`config.mk`:
```
export PLATFORM = asap7
export DESIGN_NAME = fifo_wr_arbiter_flat
export DESIGN_NICKNAME = d
export VERILOG_FILES = /design/src/rtl/fifo_wr_arbiter_pkg.sv /design/src/rtl/fifo_wr_arbiter_if.sv /design/src/rtl/fifo_wr_arbiter_pick.sv /design/src/rtl/fifo_wr_arbiter.sv /design/src/flat_wrapper.sv
export SDC_FILE = /design/constraint.sdc
export NUM_CORES = 1
export LEC_CHECK = 0
export BUFFER_PORTS_ARGS = -buffer_cell BUFx2_ASAP7_75t_R
export CAP_MARGIN = 0
export CORE_ASPECT_RATIO = 0.8
export CORE_MARGIN = 1
export CORE_UTILIZATION = 25
export CORNER = WC
export CTS_CLUSTER_DIAMETER = 5
export DETAILED_ROUTE_END_ITERATION = 16
export HOLD_SLACK_MARGIN = 5.0
export PLACE_DENSITY = 0.51
export SYNTH_ARGS = -nofsm -noshare
export SYNTH_HDL_FRONTEND = slang
export SYNTH_SLANG_ARGS = --single-unit
export TNS_END_PERCENT = 1
```
`constraint.sdc`:
```
# times in ps, capacitances in fF
create_clock -name clk -period 814 [get_ports clk]
set_input_delay 162.8 -clock clk [delete_from_list [all_inputs] [get_ports clk]]
set_output_delay 162.8 -clock clk [all_outputs]
set_load 0.5 [all_outputs]
```
`src/rtl/fifo_wr_arbiter_pkg.sv`:
```
// Shared types and helpers for the round-robin FIFO write-port arbiter.
package fifo_arb_pkg;

    typedef enum logic {
        ARB_IDLE,
        ARB_BURST
    } arb_state_e;

    // Index width that never collapses to zero bits for tiny counts.
    function automatic int clog2_min1(input int n);
        return (n <= 2) ? 1 : $clog2(n);
    endfunction

endpackage

```
`src/rtl/fifo_wr_arbiter_if.sv`:
```
// Producer handshakes plus FIFO write port, seen from the arbiter (master) and its surroundings (slave).
interface fifo_wr_arbiter_if #(
    parameter int N_REQ = 4,
    parameter int WIDTH = 4
);
    localparam int IDX_W = fifo_arb_pkg::clog2_min1(N_REQ);

    logic [N_REQ-1:0]       req_valid;
    logic [N_REQ*WIDTH-1:0] req_data;
    logic [N_REQ-1:0]       req_ready;
    logic                   full;
    logic [WIDTH-1:0]       write_data;
    logic                   write_enable;
    logic [IDX_W-1:0]       grant_id;
    logic                   busy;

    modport master (
        input  req_valid, req_data, full,
        output req_ready, write_data, write_enable, grant_id, busy
    );

    modport slave (
        output req_valid, req_data, full,
        input  req_ready, write_data, write_enable, grant_id, busy
    );
endinterface

```
`src/rtl/fifo_wr_arbiter_pick.sv`:
```
// Combinational rotate-priority encoder: first masked request after `last`, wrapping, `last` lowest.
module rr_priority_pick
    import fifo_arb_pkg::*;
#(
    parameter  int N_REQ = 4,
    localparam int IDX_W = clog2_min1(N_REQ)
) (
    input  logic [N_REQ-1:0] req,
    input  logic [N_REQ-1:0] mask,
    input  logic [IDX_W-1:0] last,
    output logic [IDX_W-1:0] pick,
    output logic             any
);

    logic [N_REQ-1:0] req_m;
    logic [IDX_W-1:0] cand;

    assign req_m = req & mask;

    // NOTE: every output gets a default before the loop, so no latch is inferred.
    always_comb begin
        pick = '0;
        any  = 1'b0;
        cand = '0;
        for (int off = 1; off <= N_REQ; off++) begin
            cand = IDX_W'((int'(last) + off) % N_REQ);
            if (!any && req_m[cand]) begin
                any  = 1'b1;
                pick = cand;
            end
        end
    end

endmodule

```
`src/rtl/fifo_wr_arbiter.sv`:
```
// Round-robin arbiter sharing one FIFO write port among N_REQ producers, bursts of up to MAX_BURST beats.
module fifo_wr_arbiter
    import fifo_arb_pkg::*;
#(
    parameter int N_REQ     = 4,
    parameter int WIDTH     = 4,
    parameter int MAX_BURST = 2
) (
    input logic             clk,
    input logic             rst,
    fifo_wr_arbiter_if.master bus
);

    localparam int IDX_W = clog2_min1(N_REQ);
    localparam int CNT_W = clog2_min1(MAX_BURST + 1);
    localparam logic [IDX_W-1:0] LAST_RST  = IDX_W'(N_REQ - 1);
    localparam logic [CNT_W-1:0] BEAT_LAST = CNT_W'(MAX_BURST - 1);

    arb_state_e       state;
    logic [IDX_W-1:0] owner;
    logic [IDX_W-1:0] last;
    logic [CNT_W-1:0] beat_cnt;

    logic [N_REQ-1:0] owner_oh;
    logic [N_REQ-1:0] pick_mask;
    logic [IDX_W-1:0] pick;
    logic             any;
    logic             owner_valid;
    logic             xfer;
    logic             release_burst;
    logic [WIDTH-1:0] owner_data;

    always_comb begin
        owner_oh        = '0;
        owner_oh[owner] = 1'b1;
    end

    assign owner_valid   = bus.req_valid[owner];
    assign xfer          = (state == ARB_BURST) && owner_valid && !bus.full;
    assign release_burst = (xfer && (beat_cnt == BEAT_LAST)) || !owner_valid;

    // A releasing owner that has gone idle must not win its own handoff.
    assign pick_mask = ((state == ARB_BURST) && !owner_valid) ? ~owner_oh : '1;

    rr_priority_pick #(.N_REQ(N_REQ)) u_pick (
        .req  (bus.req_valid),
        .mask (pick_mask),
        .last (last),
        .pick (pick),
        .any  (any)
    );

    always_comb begin
        owner_data = bus.req_data[WIDTH-1:0];
        for (int i = 0; i < N_REQ; i++) begin
            if (owner == IDX_W'(i)) owner_data = bus.req_data[i*WIDTH +: WIDTH];
        end
    end

    // Handshake stays combinational so the FIFO and the producer see the same beat at the same edge.
    assign bus.req_ready    = xfer ? owner_oh : '0;
    assign bus.write_enable = xfer;
    assign bus.write_data   = owner_data;
    assign bus.grant_id     = owner;
    assign bus.busy         = (state == ARB_BURST);

    // NOTE: state registers use non-blocking assignments so every update in this block sees pre-edge values.
    always_ff @(posedge clk or posedge rst) begin
        if (rst) begin
            state    <= ARB_IDLE;
            owner    <= '0;
            last     <= LAST_RST;
            beat_cnt <= '0;
        end else begin
            case (state)
                ARB_IDLE: begin
                    if (any) begin
                        state    <= ARB_BURST;
                        owner    <= pick;
                        last     <= pick;
                        beat_cnt <= '0;
                    end
                end
                ARB_BURST: begin
                    if (release_burst) begin
                        if (any) begin
                            owner    <= pick;
                            last     <= pick;
                            beat_cnt <= '0;
                        end else begin
                            state <= ARB_IDLE;
                        end
                    end else if (xfer) begin
                        beat_cnt <= beat_cnt + 1'b1;
                    end
                end
                default: state <= ARB_IDLE;
            endcase
        end
    end

endmodule

```
`src/flat_wrapper.sv`:
```
// flat-port wrapper written by rule: the top's interface ports become plain ports
module fifo_wr_arbiter_flat import fifo_arb_pkg::*;
#(
    parameter int N_REQ     = 4,
    parameter int WIDTH     = 4,
    parameter int MAX_BURST = 2
)
  (clk, rst, bus_req_valid, bus_req_data, bus_full, bus_req_ready, bus_write_data, bus_write_enable, bus_grant_id, bus_busy);
  fifo_wr_arbiter_if #(.N_REQ(N_REQ), .WIDTH(WIDTH)) bus_i ();
  input logic clk;
  input logic rst;
  input wire logic [$bits(bus_i.req_valid)-1:0] bus_req_valid;
  input wire logic [$bits(bus_i.req_data)-1:0] bus_req_data;
  input wire logic [$bits(bus_i.full)-1:0] bus_full;
  output wire logic [$bits(bus_i.req_ready)-1:0] bus_req_ready;
  output wire logic [$bits(bus_i.write_data)-1:0] bus_write_data;
  output wire logic [$bits(bus_i.write_enable)-1:0] bus_write_enable;
  output wire logic [$bits(bus_i.grant_id)-1:0] bus_grant_id;
  output wire logic [$bits(bus_i.busy)-1:0] bus_busy;
  assign bus_i.req_valid = bus_req_valid;
  assign bus_i.req_data = bus_req_data;
  assign bus_i.full = bus_full;
  assign bus_req_ready = bus_i.req_ready;
  assign bus_write_data = bus_i.write_data;
  assign bus_write_enable = bus_i.write_enable;
  assign bus_grant_id = bus_i.grant_id;
  assign bus_busy = bus_i.busy;
  fifo_wr_arbiter #(.N_REQ(N_REQ), .WIDTH(WIDTH), .MAX_BURST(MAX_BURST)) u_core (.clk(clk), .rst(rst), .bus(bus_i));
endmodule
```
### Yosys cells after proc, flatten, opt, wreduce, memory -nomap -nowiden

Index checks and enable logic that the tools add are counted.

| storage, ports and cells | value |
|---|---|
| output and inout bits | 12 |
| bits of input ports | 23 |
| register bits | 7 |

| cells by class | value |
|---|---|
| reductions and logical operators | 14 |
| order comparisons | 6 |
| $add $sub $neg | 5 |
| bitwise logic cells | 3 |
| equality and inequality tests | 6 |
| muxes and demuxes | 38 |

Operators with widths:

| kind | count |
|---|---|
| $mux 2 | 11 |
| $mux 4 | 5 |
| $lt 2x3->1 const B | 5 |
| $mux 1 | 12 |
| $pmux 2 s2 | 3 |
| $bmux 1 s2 | 5 |
| $logic_and 1x1->1 | 8 |
| $add 2x1->2 const B | 3 |
| $logic_not 1->1 | 5 |
| $add 2x2->2 const B | 2 |
| $and 4x4->4 | 1 |
| $eq 2x1->1 const B | 2 |
| $eq 2x2->1 const B | 2 |
| $not 4->4 | 1 |
| $ne 3x3->1 const B | 1 |
| $demux 1 s2 | 1 |
| $ge 2x1->1 const B | 1 |
| $ne 2x2->1 const B | 1 |
| $pmux 1 s2 | 1 |
| $logic_or 1x1->1 | 1 |
| $not 1->1 | 1 |

### Depth between registers and ports, before layout

Gate-level depths: netlist of the first run.

| depth | value |
|---|---|
| depth in word-level cells | 22 |
| mapped depth | 5 |
| depth with buffers taken out | 5 |

### Hierarchy

A second synthesis of the first run with hierarchy kept.

| unflattened totals | value |
|---|---|
| cells, all modules | 96 |
| area total of the unflattened synthesis | 10.804 µm² |

By module, submodules not included:

| module | cells each | times used | area each (µm²) |
|---|---|---|---|
| fifo_wr_arbiter | 78 | 1 | 8.879 |
| rr_priority_pick | 18 | 1 | 1.925 |

### Worst setup path before layout of the first run

OpenSTA, ideal clock, no wires.

| timing path | value |
|---|---|
| path type | input -> output |
| start | input port bus_req_valid[0] |
| end | output port bus_req_ready[0] |
| required time | 651.2 ps |
| path buffers | 0 |
| slack | 289.6 ps |
| arrival time | 361.6 ps |
| stages | 5 |
| path through | AND2x2 > AO21x1 > AOI22x1 > NOR2x2 > AND3x2 |

| between the ends | value |
|---|---|
| longest elaborated chain between the ends | 5 |

RTL lines:

| item | RTL line | RTL |
|---|---|---|
| from (decl) | flat_wrapper.sv:12 | `input wire logic [$bits(bus_i.req_valid)-1:0] bus_req_valid;` |
| $bmux 1 s2 | fifo_wr_arbiter.sv:38 | `assign owner_valid = bus.req_valid[owner];` |
| $mux 1 (implied by the code) | fifo_wr_arbiter.sv:38 |  |
| $logic_and 1x1->1 (2 in a row) | fifo_wr_arbiter.sv:39 | `assign xfer = (state == ARB_BURST) && owner_valid && !bus.full;` |
| net bus_write_enable | flat_wrapper.sv:17 | `output wire logic [$bits(bus_i.write_enable)-1:0] bus_write_enable;` |
| $mux 4 | fifo_wr_arbiter.sv:61 | `assign bus.req_ready = xfer ? owner_oh : '0;` |
| to (decl) | flat_wrapper.sv:15 | `output wire logic [$bits(bus_i.req_ready)-1:0] bus_req_ready;` |

The timed path passes the listed nets, and every way through them passes these cells. The select of a mux whose other input is x is not followed.

### Worst setup path in the final report of the first run

| timing path | value |
|---|---|
| start | register u_core.owner[0], in the netlist u_core.bus.grant_id[0] |
| end | output port bus_req_ready[2] |

| between the ends | value |
|---|---|
| longest elaborated chain between the ends | 5 |
| elaborated cells on any way between the ends | 10 |
| classes of those cells | order compare (2); mux (5); reduce/logical (3) |

RTL lines:

| item | RTL line | RTL |
|---|---|---|
| from (decl) | fifo_wr_arbiter.sv:20 | `logic [IDX_W-1:0] owner;` |
| from (signal assigned) | fifo_wr_arbiter.sv:79 | `owner <= pick;` |
| from (signal assigned) | fifo_wr_arbiter.sv:87 | `owner <= pick;` |
| $lt 2x3->1 (implied by the code) (tied with other cells) | fifo_wr_arbiter.sv:35 | `owner_oh[owner] = 1'b1;` |
| $logic_and 1x1->1 (implied by the code) or $mux 1 (tied branches) | fifo_wr_arbiter.sv:35, fifo_wr_arbiter.sv:38 |  |
| $mux 1 (implied by the code) or $logic_and 1x1->1 (tied branches) | fifo_wr_arbiter.sv:35, fifo_wr_arbiter.sv:39 |  |
| $demux 1 s2 or $logic_and 1x1->1 (tied branches) | fifo_wr_arbiter.sv:35, fifo_wr_arbiter.sv:39 |  |
| $mux 4 * | fifo_wr_arbiter.sv:61 |  |

Every way passes the cells marked *; elsewhere a longest branch is shown, timed or not. The select of a mux whose other input is x is not followed.

==> out/metrics.cfg, run 1 <==
[worst_setup_path]
timing.rr.end = u_core.last[0]$_DFFE_PP1P_
worstSetupStartpointType = flip-flop
cp.required_ps = 651
ff2ff_setup_slack_ps = 332
r2r_start = u_core.bus.grant_id[0]$_DFFE_PP0P_
cp-end-kind = output pin
arrival_ps = 537
worst-path-max-fanout = 15
path_class = flip-flop to output pin
r2r_cells = 5

[grt]
grt_pass1_vias = 841
grt_max_degree = 16
grt_pass1_wl_microns = 352
grt_util_all_layers = 0.0402
grt_overflow = 0

[synth]
synth-simple-area-share = 0.289
ys_seq_area_frac = 0.271
ys_warn_count = 1
synth-adder-area-share = 0
synth_cell_types = 24
syn-mean-instance-area_sq_um = 0.117
netlist_area_sq_um = 9.80
synthXorXnorAreaFrac = 0
synth_comb_area_leader = compound AO/OA/AOI/OAI gates
synth_compound_area_frac = 0.363
synth-seq-cells = 7
syn_inst = 84

[timing]
slew_headroom = 0.515
fin_skew_ps = 4.09
period_minus_slack_ps = 700
post-route-period-util = 0.860
setup_viol = 0
fin_setup_tns_ps = 0
hold_viol_final = 0
fmax_mhz = 1430
final_max_slew_viol_count = 0
worst_pin_slew_ps = 155
rsz0062_at_grt = no

[routing]
final_antenna_net_count = 0
drt_first_pass_iters = 2
routed_wl_microns = 220
routed_via_density = 5.13
vias = 841
drt_iter0_markers = 8
wl_per_cell_microns = 1.34
post-route-drc-count = 0

[hold_path]
min_to = u_core.beat_cnt[1]$_DFFE_PP0P_
min_path_cells = 1
hold_class = flip-flop to flip-flop
min_from = u_core.beat_cnt[1]$_DFFE_PP0P_

[cts]
insertion_delay_ps = 55
numCtsBuffers = 3
h-tree-depth = 1
clk_pin_slew_ps = 25
clock_path_buffers = 2
post_cts_resized = 0
clock-root-buffer = BUFx2
holdBufCountCts = 0
cts_tree = built
clock-sinks = 7
post_cts.repair.setup_buffers = 0

[floorplan]
coreArea_sq_um = 37.6
ioPinCount = 35
dieHeight_microns = 7.60
die_x_microns = 9.00
num_rows = 20
start_util = 0.260
die_area_sq_um = 68.4

[placed_design]
io_buffers = 34
placed_cell_area_sq_um = 13.4
gp_congestion = 0.502
dp_hpwl_microns = 185

[pwr]
power_uw = 75.6
p_per_area_nw_per_um2 = 5470
p_leak_nw = 142
vdd_drop_max_v = 0.00122

[status]
status = completed

[final_layout]
antenna_cells = 0
fin_area_sq_um = 13.8
area_growth_pct = 41.1
final_layout_size_suffix_gt1_frac = 0.565
layout.nets = 148

[flow_run]
maxCapViolCount = 0

layout make-up:
| cell class | instances | area, sq um |
|---|---|---|
| timing repair buffer | 34 | 2.48 |
| multi-input combinational | 63 | 6.39 |
| clock buffer | 4 | 0.423 |
| tie | 7 | 0.306 |
| fill | 207 | 23.8 |
| sequential | 7 | 2.65 |
| inverter | 9 | 0.408 |
| tap | 40 | 1.17 |
worst max path at each step:
stage,slack (ps),to,cells past startpoint,start
after CTS,105,bus_req_ready[2],6,u_core.bus.grant_id[0]$_DFFE_PP0P_
after floorplan,290,bus_req_ready[0],5,bus_req_valid[0]
after detailed placement,168,bus_req_ready[2],6,u_core.bus.grant_id[0]$_DFFE_PP0P_
final,114,bus_req_ready[2],6,u_core.bus.grant_id[0]$_DFFE_PP0P_
after global routing,82,bus_req_ready[1],6,u_core.bus.grant_id[0]$_DFFE_PP0P_
after global placement,185,bus_req_ready[1],6,u_core.bus.grant_id[0]$_DFFE_PP0P_
routing by layer:
layer | track usage | vias to the layer above | part of all wire | wire [microns]
M7 | 0 | - | 0 | 0
M6 | 0 | 0 | 0 | 0
M5 | 0.0121 | 0 | 0.045 | 10
M4 | 0.0198 | 16 | 0.10 | 23
M3 | 0.0710 | 61 | 0.40 | 87
M2 | 0.0956 | 408 | 0.45 | 98
M1 | - | 356 | - | -
flip-flops by register name (all words and copies together), names as in the netlist:
register and count:
u_core.beat_cnt 2, u_core.bus.busy 1, u_core.bus.grant_id 2, u_core.last 2
placed cells by master (no fill, tap or decap), drive strengths merged:
cell / n
OA211: 1
OR2: 6
OR4: 1
NAND2: 1
OR3: 1
OA31: 1
AND3: 5
OA21: 6
NOR2: 4
AO21: 11
AOI21: 4
AO22: 1
OAI21: 6
AOI22: 1
TIEHI: 7
AND2: 13
BUF: 38
AOI221: 1
DFFASRHQN: 7
INV: 9
report_power, final:
| part | leakage [nW] | internal (mW) | switching, mW |
|---|---|---|---|
| clock | 7.07 | 0.00692 | 0.00307 |
| combinational | 118 | 0.0270 | 0.0198 |
| sequential | 17.1 | 0.0120 | 0.00669 |
| total | 142 | 0.0459 | 0.0296 |
per-stage QoR:
step,util,hold slack [ps],setup slack [ps],instances
after floorplan,-,76.6,290,90
after global placement,0.356,82.6,185,160
after detailed placement,0.356,81.9,168,160
after CTS,0.367,81.4,105,164
after global routing,0.367,85.5,82.0,164
final,0.367,80.8,114,164
worst max-delay path, stage by stage (launching register included):
cell,delay (ps)
DFFASRHQNx1,148
INVx1,94
AO21x1,57
AOI22x1,72
NOR2x2,42
AND3x2,37
BUFx2,28
synthesized netlist by cell type:
cell | number | area (sq um)
AO21x1 | 11 | 0.962
OR3x1 | 1 | 0.0875
AOI22x1 | 1 | 0.146
NOR2x1 | 3 | 0.262
TIEHIx1 | 1 | 0.0437
OR2x2 | 6 | 0.525
INVx2 | 1 | 0.0583
OA211x2 | 1 | 0.117
AO22x1 | 1 | 0.131
BUFx2 | 3 | 0.219
AOI221x1 | 1 | 0.204
OA21x2 | 6 | 0.612
AOI21x1 | 4 | 0.467
NAND2x1 | 1 | 0.0875
AND3x1 | 2 | 0.175
NOR2x2 | 1 | 0.146
AND2x2 | 13 | 1.14
AND3x2 | 3 | 0.306
DFFASRHQNx1 | 7 | 2.65
BUFx3 | 1 | 0.0875
OAI21x1 | 6 | 0.700
OR4x1 | 1 | 0.102
OA31x2 | 1 | 0.219
INVx1 | 8 | 0.350
cell families after synthesis:
logic type / count (synthesis)
compound gates: 32
buf+inv: 13
flops: 7
other cells: 1
simple gates: 31
Power figures use the tool's default switching activity.
==> inputs of run 2 (changes only) <==
Settings changed: CTS_BUF_LIST from default to BUFx8_ASAP7_75t_R.
==> run 2 against run 1 <==
  * Combinational power hardly changed
  * Final area rose by 1.2%
  * Register-to-register slack about the same
  * Clock-buffer cell count fell by 1
  * Clock power is 34% higher
  * Die area stayed put
  * Clock skew is 3.1 ps lower
  * Power is 4.7% higher
  * Hold slack improved by 1.1 ps
  * Global-route usage up 0.075 points
  * Via count is the same
  * Critical endpoint unchanged
  * Setup slack worse by 1.7 ps
==> out/metrics.cfg, run 2 (synthesis results as in run 1) <==
[timing]
hold_viol_final = 0  ; unchanged
period_minus_slack_ps = 701  ; was 700 ps
setup_viol = 0  ; unchanged
fin_skew_ps = 1.01  ; was 4.09 ps
fin_setup_tns_ps = 0  ; unchanged
rsz0062_at_grt = no  ; unchanged
fmax_mhz = 1430  ; about the same
post-route-period-util = 0.862  ; was 0.860
worst_slack_ps = 113  ; was 114 ps
worst_pin_slew_ps = 155  ; about the same
final_max_slew_viol_count = 0  ; unchanged
hold_ws_ps = 81.9  ; was 80.8 ps
slew_headroom = 0.516  ; was 0.515

[cts]
post_cts_resized = 0  ; unchanged
clk_pin_slew_ps = 15  ; was 25 ps
post_cts.repair.setup_buffers = 0  ; unchanged
clock-sinks = 7  ; unchanged
clock_path_buffers = 2  ; unchanged
holdBufCountCts = 0  ; unchanged
numCtsBuffers = 3  ; unchanged
clock-root-buffer = BUFx8  ; was BUFx2
insertion_delay_ps = 59  ; was 55 ps
h-tree-depth = 1  ; unchanged
cts_tree = built  ; unchanged

[final_layout]
area_growth_pct = 42.7  ; was 41.1%
layout.nets = 148  ; unchanged
layout_commonest_cell = BUFx2  ; unchanged
nFillCells = 206  ; was 207
most-common-layout-cells = BUFx2 (34), AND2x2 (13), AO21x1 (11)  ; was BUFx2 (37), AND2x2 (13), AO21x1 (11)
stdcell_count = 164  ; unchanged
fin_util = 0.372  ; was 0.367
multi_input_area_sq_um = 6.39  ; unchanged
final_layout_size_suffix_gt1_frac = 0.565  ; unchanged
antenna_cells = 0  ; unchanged
regArea_sq_um = 2.65  ; unchanged
fin_area_sq_um = 14.0  ; was 13.8 sq um

[grt]
grt_pass1_vias = 853  ; was 841
grt_overflow = 0  ; unchanged
grt_pass1_wl_microns = 357  ; was 352 microns
grt_util_all_layers = 0.0409  ; was 0.0402
grt_max_degree = 16  ; unchanged

[routing]
drt_first_pass_iters = 2  ; unchanged
post-route-drc-count = 0  ; unchanged
routed_via_density = 5.13  ; unchanged
final_antenna_net_count = 0  ; unchanged
drt_iter0_markers = 12  ; was 8
routed_wl_microns = 223  ; was 220 microns
wl_per_cell_microns = 1.36  ; was 1.34 microns
vias = 841  ; unchanged

[placed_design]
io_buffers = 34  ; unchanged
gp_congestion = 0.502  ; unchanged
place_inst = 160  ; unchanged
dp_hpwl_microns = 185  ; unchanged
pre_cts_ws_ps = 168  ; unchanged
placed_cell_area_sq_um = 13.4  ; unchanged

[floorplan]
num_rows = 20  ; unchanged
coreArea_sq_um = 37.6  ; unchanged
start_util = 0.260  ; unchanged
die_area_sq_um = 68.4  ; unchanged
dieHeight_microns = 7.60  ; unchanged
ioPinCount = 35  ; unchanged
die_x_microns = 9.00  ; unchanged

[flow_run]
maxCapViolCount = 0  ; unchanged

[pwr]
p_leak_nw = 146  ; was 142 nW
vdd_drop_max_v = 0.00141  ; was 0.00122 V
power_uw = 79.2  ; was 75.6 uW
p_per_area_nw_per_um2 = 5660  ; was 5470 nW/um^2

[worst_setup_path]
worst-path-max-fanout = 15  ; unchanged
crit_path_cell_trace = INVx1, AO21x1, AOI22x1, NOR2x2, AND3x2, BUFx2  ; unchanged
path_delay_family = flip-flops  ; unchanged
crit_buf_inv = 2  ; unchanged
path_class = flip-flop to output pin  ; unchanged
cp_slowest_cell = DFFASRHQNx1  ; unchanged
max_stage_delay_ps = 145  ; was 148 ps
cp-end-kind = output pin  ; unchanged
r2r_start = u_core.bus.grant_id[0]$_DFFE_PP0P_  ; unchanged
arrival_ps = 539  ; was 537 ps
worstSetupStartpointType = flip-flop  ; unchanged
startpoint = u_core.bus.grant_id[0]$_DFFE_PP0P_  ; unchanged
cp.required_ps = 651  ; about the same

[status]
status = completed  ; unchanged

[hold_path]
min_from = u_core.beat_cnt[1]$_DFFE_PP0P_  ; unchanged
hold_class = flip-flop to flip-flop  ; unchanged

## run 2: changes by cell type in the layout (fill, tap and decap cells not counted), sizes merged
cell	previous run	this run
INV	9	10
BUF	38	37
## run 2: path summary, 6_finish.rpt
kind	endpoint	cells past startpoint	slack (ps)
min reg2reg	u_core.beat_cnt[1]$_DFFE_PP0P_	1	82
min	u_core.beat_cnt[1]$_DFFE_PP0P_	1	82
max in group asynchronous	u_core.last[0]$_DFFE_PP1P_	2	632
min in group asynchronous	u_core.beat_cnt[1]$_DFFE_PP0P_	2	126
max reg2reg	u_core.last[0]$_DFFE_PP1P_	5	332
max	bus_req_ready[2]	6	113
## run 2: cell type report
type	count	share of cell area
Sequential cell	7	0.190
Tap cell	40	0.0834
Timing Repair Buffer	34	0.177
Clock buffer	3	0.0375
Tie cell	7	0.0219
Inverter	9	0.0292
Multi-Input combinational cell	63	0.457
Clock inverter	1	0.00417
## run 2: power by group
group	internal (mW)	switching [mW]	total (mW)
sequential	0.0121	0.00670	0.0188
combinational	0.0270	0.0199	0.0470
clock	0.00998	0.00343	0.0134
## run 2: routing by layer
metal | GRT usage | wire length [microns] | vias up | share of wire
M7 | 0 | 0 | - | 0
M6 | 0 | 0 | 0 | 0
M5 | 0.0102 | 10 | 0 | 0.045
M4 | 0.0216 | 23 | 14 | 0.10
M3 | 0.0724 | 90 | 62 | 0.40
M2 | 0.0978 | 98 | 409 | 0.44
M1 | - | - | 356 | -
==> inputs of run 3 (changes only) <==
Settings changed: CORE_ASPECT_RATIO 0.8 to default, CORE_UTILIZATION 25 to 53, PLACE_DENSITY 0.51 to 0.9.
==> run 3 against run 2 <==
  * Sequential cell count is the same
  * Critical endpoint is now bus_req_ready[0]
  * First-iteration DRC count is 8.3% higher
  * Clock skew is 0.074 ps higher
  * Global-route usage increased by 2.7 points
  * Sequential share of layout area increased by 0.42 points
  * Hold slack better by 2.4 ps
  * Critical path type unchanged
  * Combinational power about the same
  * Clock-buffer cell count stayed put
  * Sequential power is essentially flat
  * Core utilization up 42 points
==> out/metrics.cfg, run 3 (synthesis results as in run 1) <==
[placed_design]
io_buffers = 34  ; unchanged
gp_congestion = 0.476  ; was 0.502
dp_hpwl_microns = 182  ; was 185 microns
place_inst = 150  ; was 160

[cts]
clock_path_buffers = 2  ; unchanged
h-tree-depth = 1  ; unchanged
clock-sinks = 7  ; unchanged
insertion_delay_ps = 58  ; was 59 ps
post_cts_resized = 0  ; unchanged
post_cts.repair.setup_buffers = 0  ; unchanged
clk_pin_slew_ps = 15  ; about the same
clock-root-buffer = BUFx8  ; unchanged
numCtsBuffers = 3  ; unchanged
holdBufCountCts = 0  ; unchanged
cts_tree = built  ; unchanged

[pwr]
vdd_drop_max_v = 0.00175  ; was 0.00141 V
p_per_area_nw_per_um2 = 5780  ; was 5660 nW/um^2
p_leak_nw = 145  ; was 146 nW

[worst_setup_path]
cp.required_ps = 651  ; about the same
path_class = flip-flop to output pin  ; unchanged
arrival_ps = 531  ; was 539 ps
worst-path-max-fanout = 15  ; unchanged
worstSetupStartpointType = flip-flop  ; unchanged
cp-end-kind = output pin  ; unchanged
ff2ff_setup_slack_ps = 337  ; was 332 ps

[floorplan]
coreArea_sq_um = 17.3  ; was 37.6 sq um
ioPinCount = 35  ; unchanged
die_area_sq_um = 39.7  ; was 68.4 sq um
num_rows = 15  ; was 20
dieHeight_microns = 6.30  ; was 7.60 microns
start_util = 0.567  ; was 0.260
die_x_microns = 6.30  ; was 9.00 microns

[timing]
worst_pin_slew_ps = 150  ; was 155 ps
final_max_slew_viol_count = 0  ; unchanged
fin_skew_ps = 1.09  ; was 1.01 ps
slew_headroom = 0.531  ; was 0.516
post-route-period-util = 0.852  ; was 0.862
fin_setup_tns_ps = 0  ; unchanged
period_minus_slack_ps = 694  ; was 701 ps
setup_viol = 0  ; unchanged
fmax_mhz = 1440  ; was 1430 MHz
rsz0062_at_grt = no  ; unchanged
hold_viol_final = 0  ; unchanged

[routing]
vias = 859  ; was 841
dr_wl_m4_microns = 20  ; was 23 microns
drt_first_pass_iters = 2  ; unchanged
drt_iter0_markers = 13  ; was 12
routed_via_density = 5.58  ; was 5.13
final_antenna_net_count = 0  ; unchanged
wl_per_cell_microns = 1.39  ; was 1.36 microns
wl_m2_microns = 78  ; was 98 microns
post-route-drc-count = 0  ; unchanged
routed_wl_microns = 214  ; was 223 microns
wl_m3_microns = 99  ; was 90 microns

[hold_path]
hold_class = flip-flop to flip-flop  ; unchanged

[final_layout]
antenna_cells = 0  ; unchanged
layout.nets = 148  ; unchanged
stdcell_count = 154  ; was 164
layout_commonest_cell = BUFx2  ; unchanged
area_growth_pct = 39.6  ; was 42.7%
fin_util = 0.792  ; was 0.372
final_layout_size_suffix_gt1_frac = 0.556  ; was 0.565
most-common-layout-cells = BUFx2 (34), AND2x2 (13), AO21x1 (11)  ; unchanged

[status]
status = completed  ; unchanged

[flow_run]
maxCapViolCount = 0  ; unchanged

[grt]
grt_pass1_wl_microns = 356  ; was 357 microns
grt_max_degree = 16  ; unchanged
grt_pass1_vias = 822  ; was 853
grt_overflow = 0  ; unchanged
grt_util_all_layers = 0.0677  ; was 0.0409

==> run 3: cell types whose count changed in the layout (fill, tap and decap cells not counted) <==
cell   change
INVx1      +1
INVx2      -1
==> run 3: per-stage QoR <==
stage	total power [mW]	instance area, sq um	hold WS (ps)	worst slack, ps
after floorplan	0.0559	10.1	76.6	290
after global placement	0.0652	13.1	79.6	193
after detailed placement	0.0663	13.1	84.3	184
after CTS	0.0792	13.7	84.6	121
after global routing	0.0823	13.7	88.2	92.5
final	0.0791	13.7	84.3	120
==> run 3: cell type report <==
cell class,instances,area [sq um]
Multi-Input combinational cell,63,6.39
Fill cell,98,3.60
Sequential cell,7,2.65
Timing Repair Buffer,34,2.48
Tap cell,30,0.875
Clock buffer,3,0.525
Inverter,9,0.408
Tie cell,7,0.306
Clock inverter,1,0.0437
==> run 3: worst paths after layout <==
check | start | to | cells past startpoint
max reg2reg | u_core.bus.grant_id[0]$_DFFE_PP0P_ | u_core.last[0]$_DFFE_PP1P_ | 5
min | u_core.beat_cnt[1]$_DFFE_PP0P_ | u_core.beat_cnt[1]$_DFFE_PP0P_ | 1
min in group asynchronous | rst | u_core.bus.busy$_DFF_PP0_ | 2
max in group asynchronous | rst | u_core.last[1]$_DFFE_PP1P_ | 2
max | u_core.bus.grant_id[0]$_DFFE_PP0P_ | bus_req_ready[0] | 6
min reg2reg | u_core.beat_cnt[1]$_DFFE_PP0P_ | u_core.beat_cnt[1]$_DFFE_PP0P_ | 1
==> run 3: worst max-delay path, cell delays in order, from the launching register on <==
cell         delay, ps
DFFASRHQNx1        144
INVx1               91
AO21x1              56
AOI22x1             72
NOR2x2              42
AND3x2              37
BUFx2               28
==> run 3: routing by layer <==
layer,up-vias,global-route usage,part of all wire
M1,356,-,-
M3,60,0.130,0.46
M7,-,0,0
M6,0,0,0
M4,19,0.0165,0.093
M5,0,0.0379,0.075
M2,424,0.147,0.36
==> run 3: power breakdown <==
| part | internal, mW | total [mW] | leakage [nW] | switching, mW |
|---|---|---|---|---|
| Clock | 0.00990 | 0.0130 | 10.3 | 0.00305 |
| Combinational | 0.0270 | 0.0472 | 118 | 0.0201 |
| Sequential | 0.0121 | 0.0189 | 17.1 | 0.00683 |
| Total | 0.0490 | 0.0791 | 145 | 0.0300 |
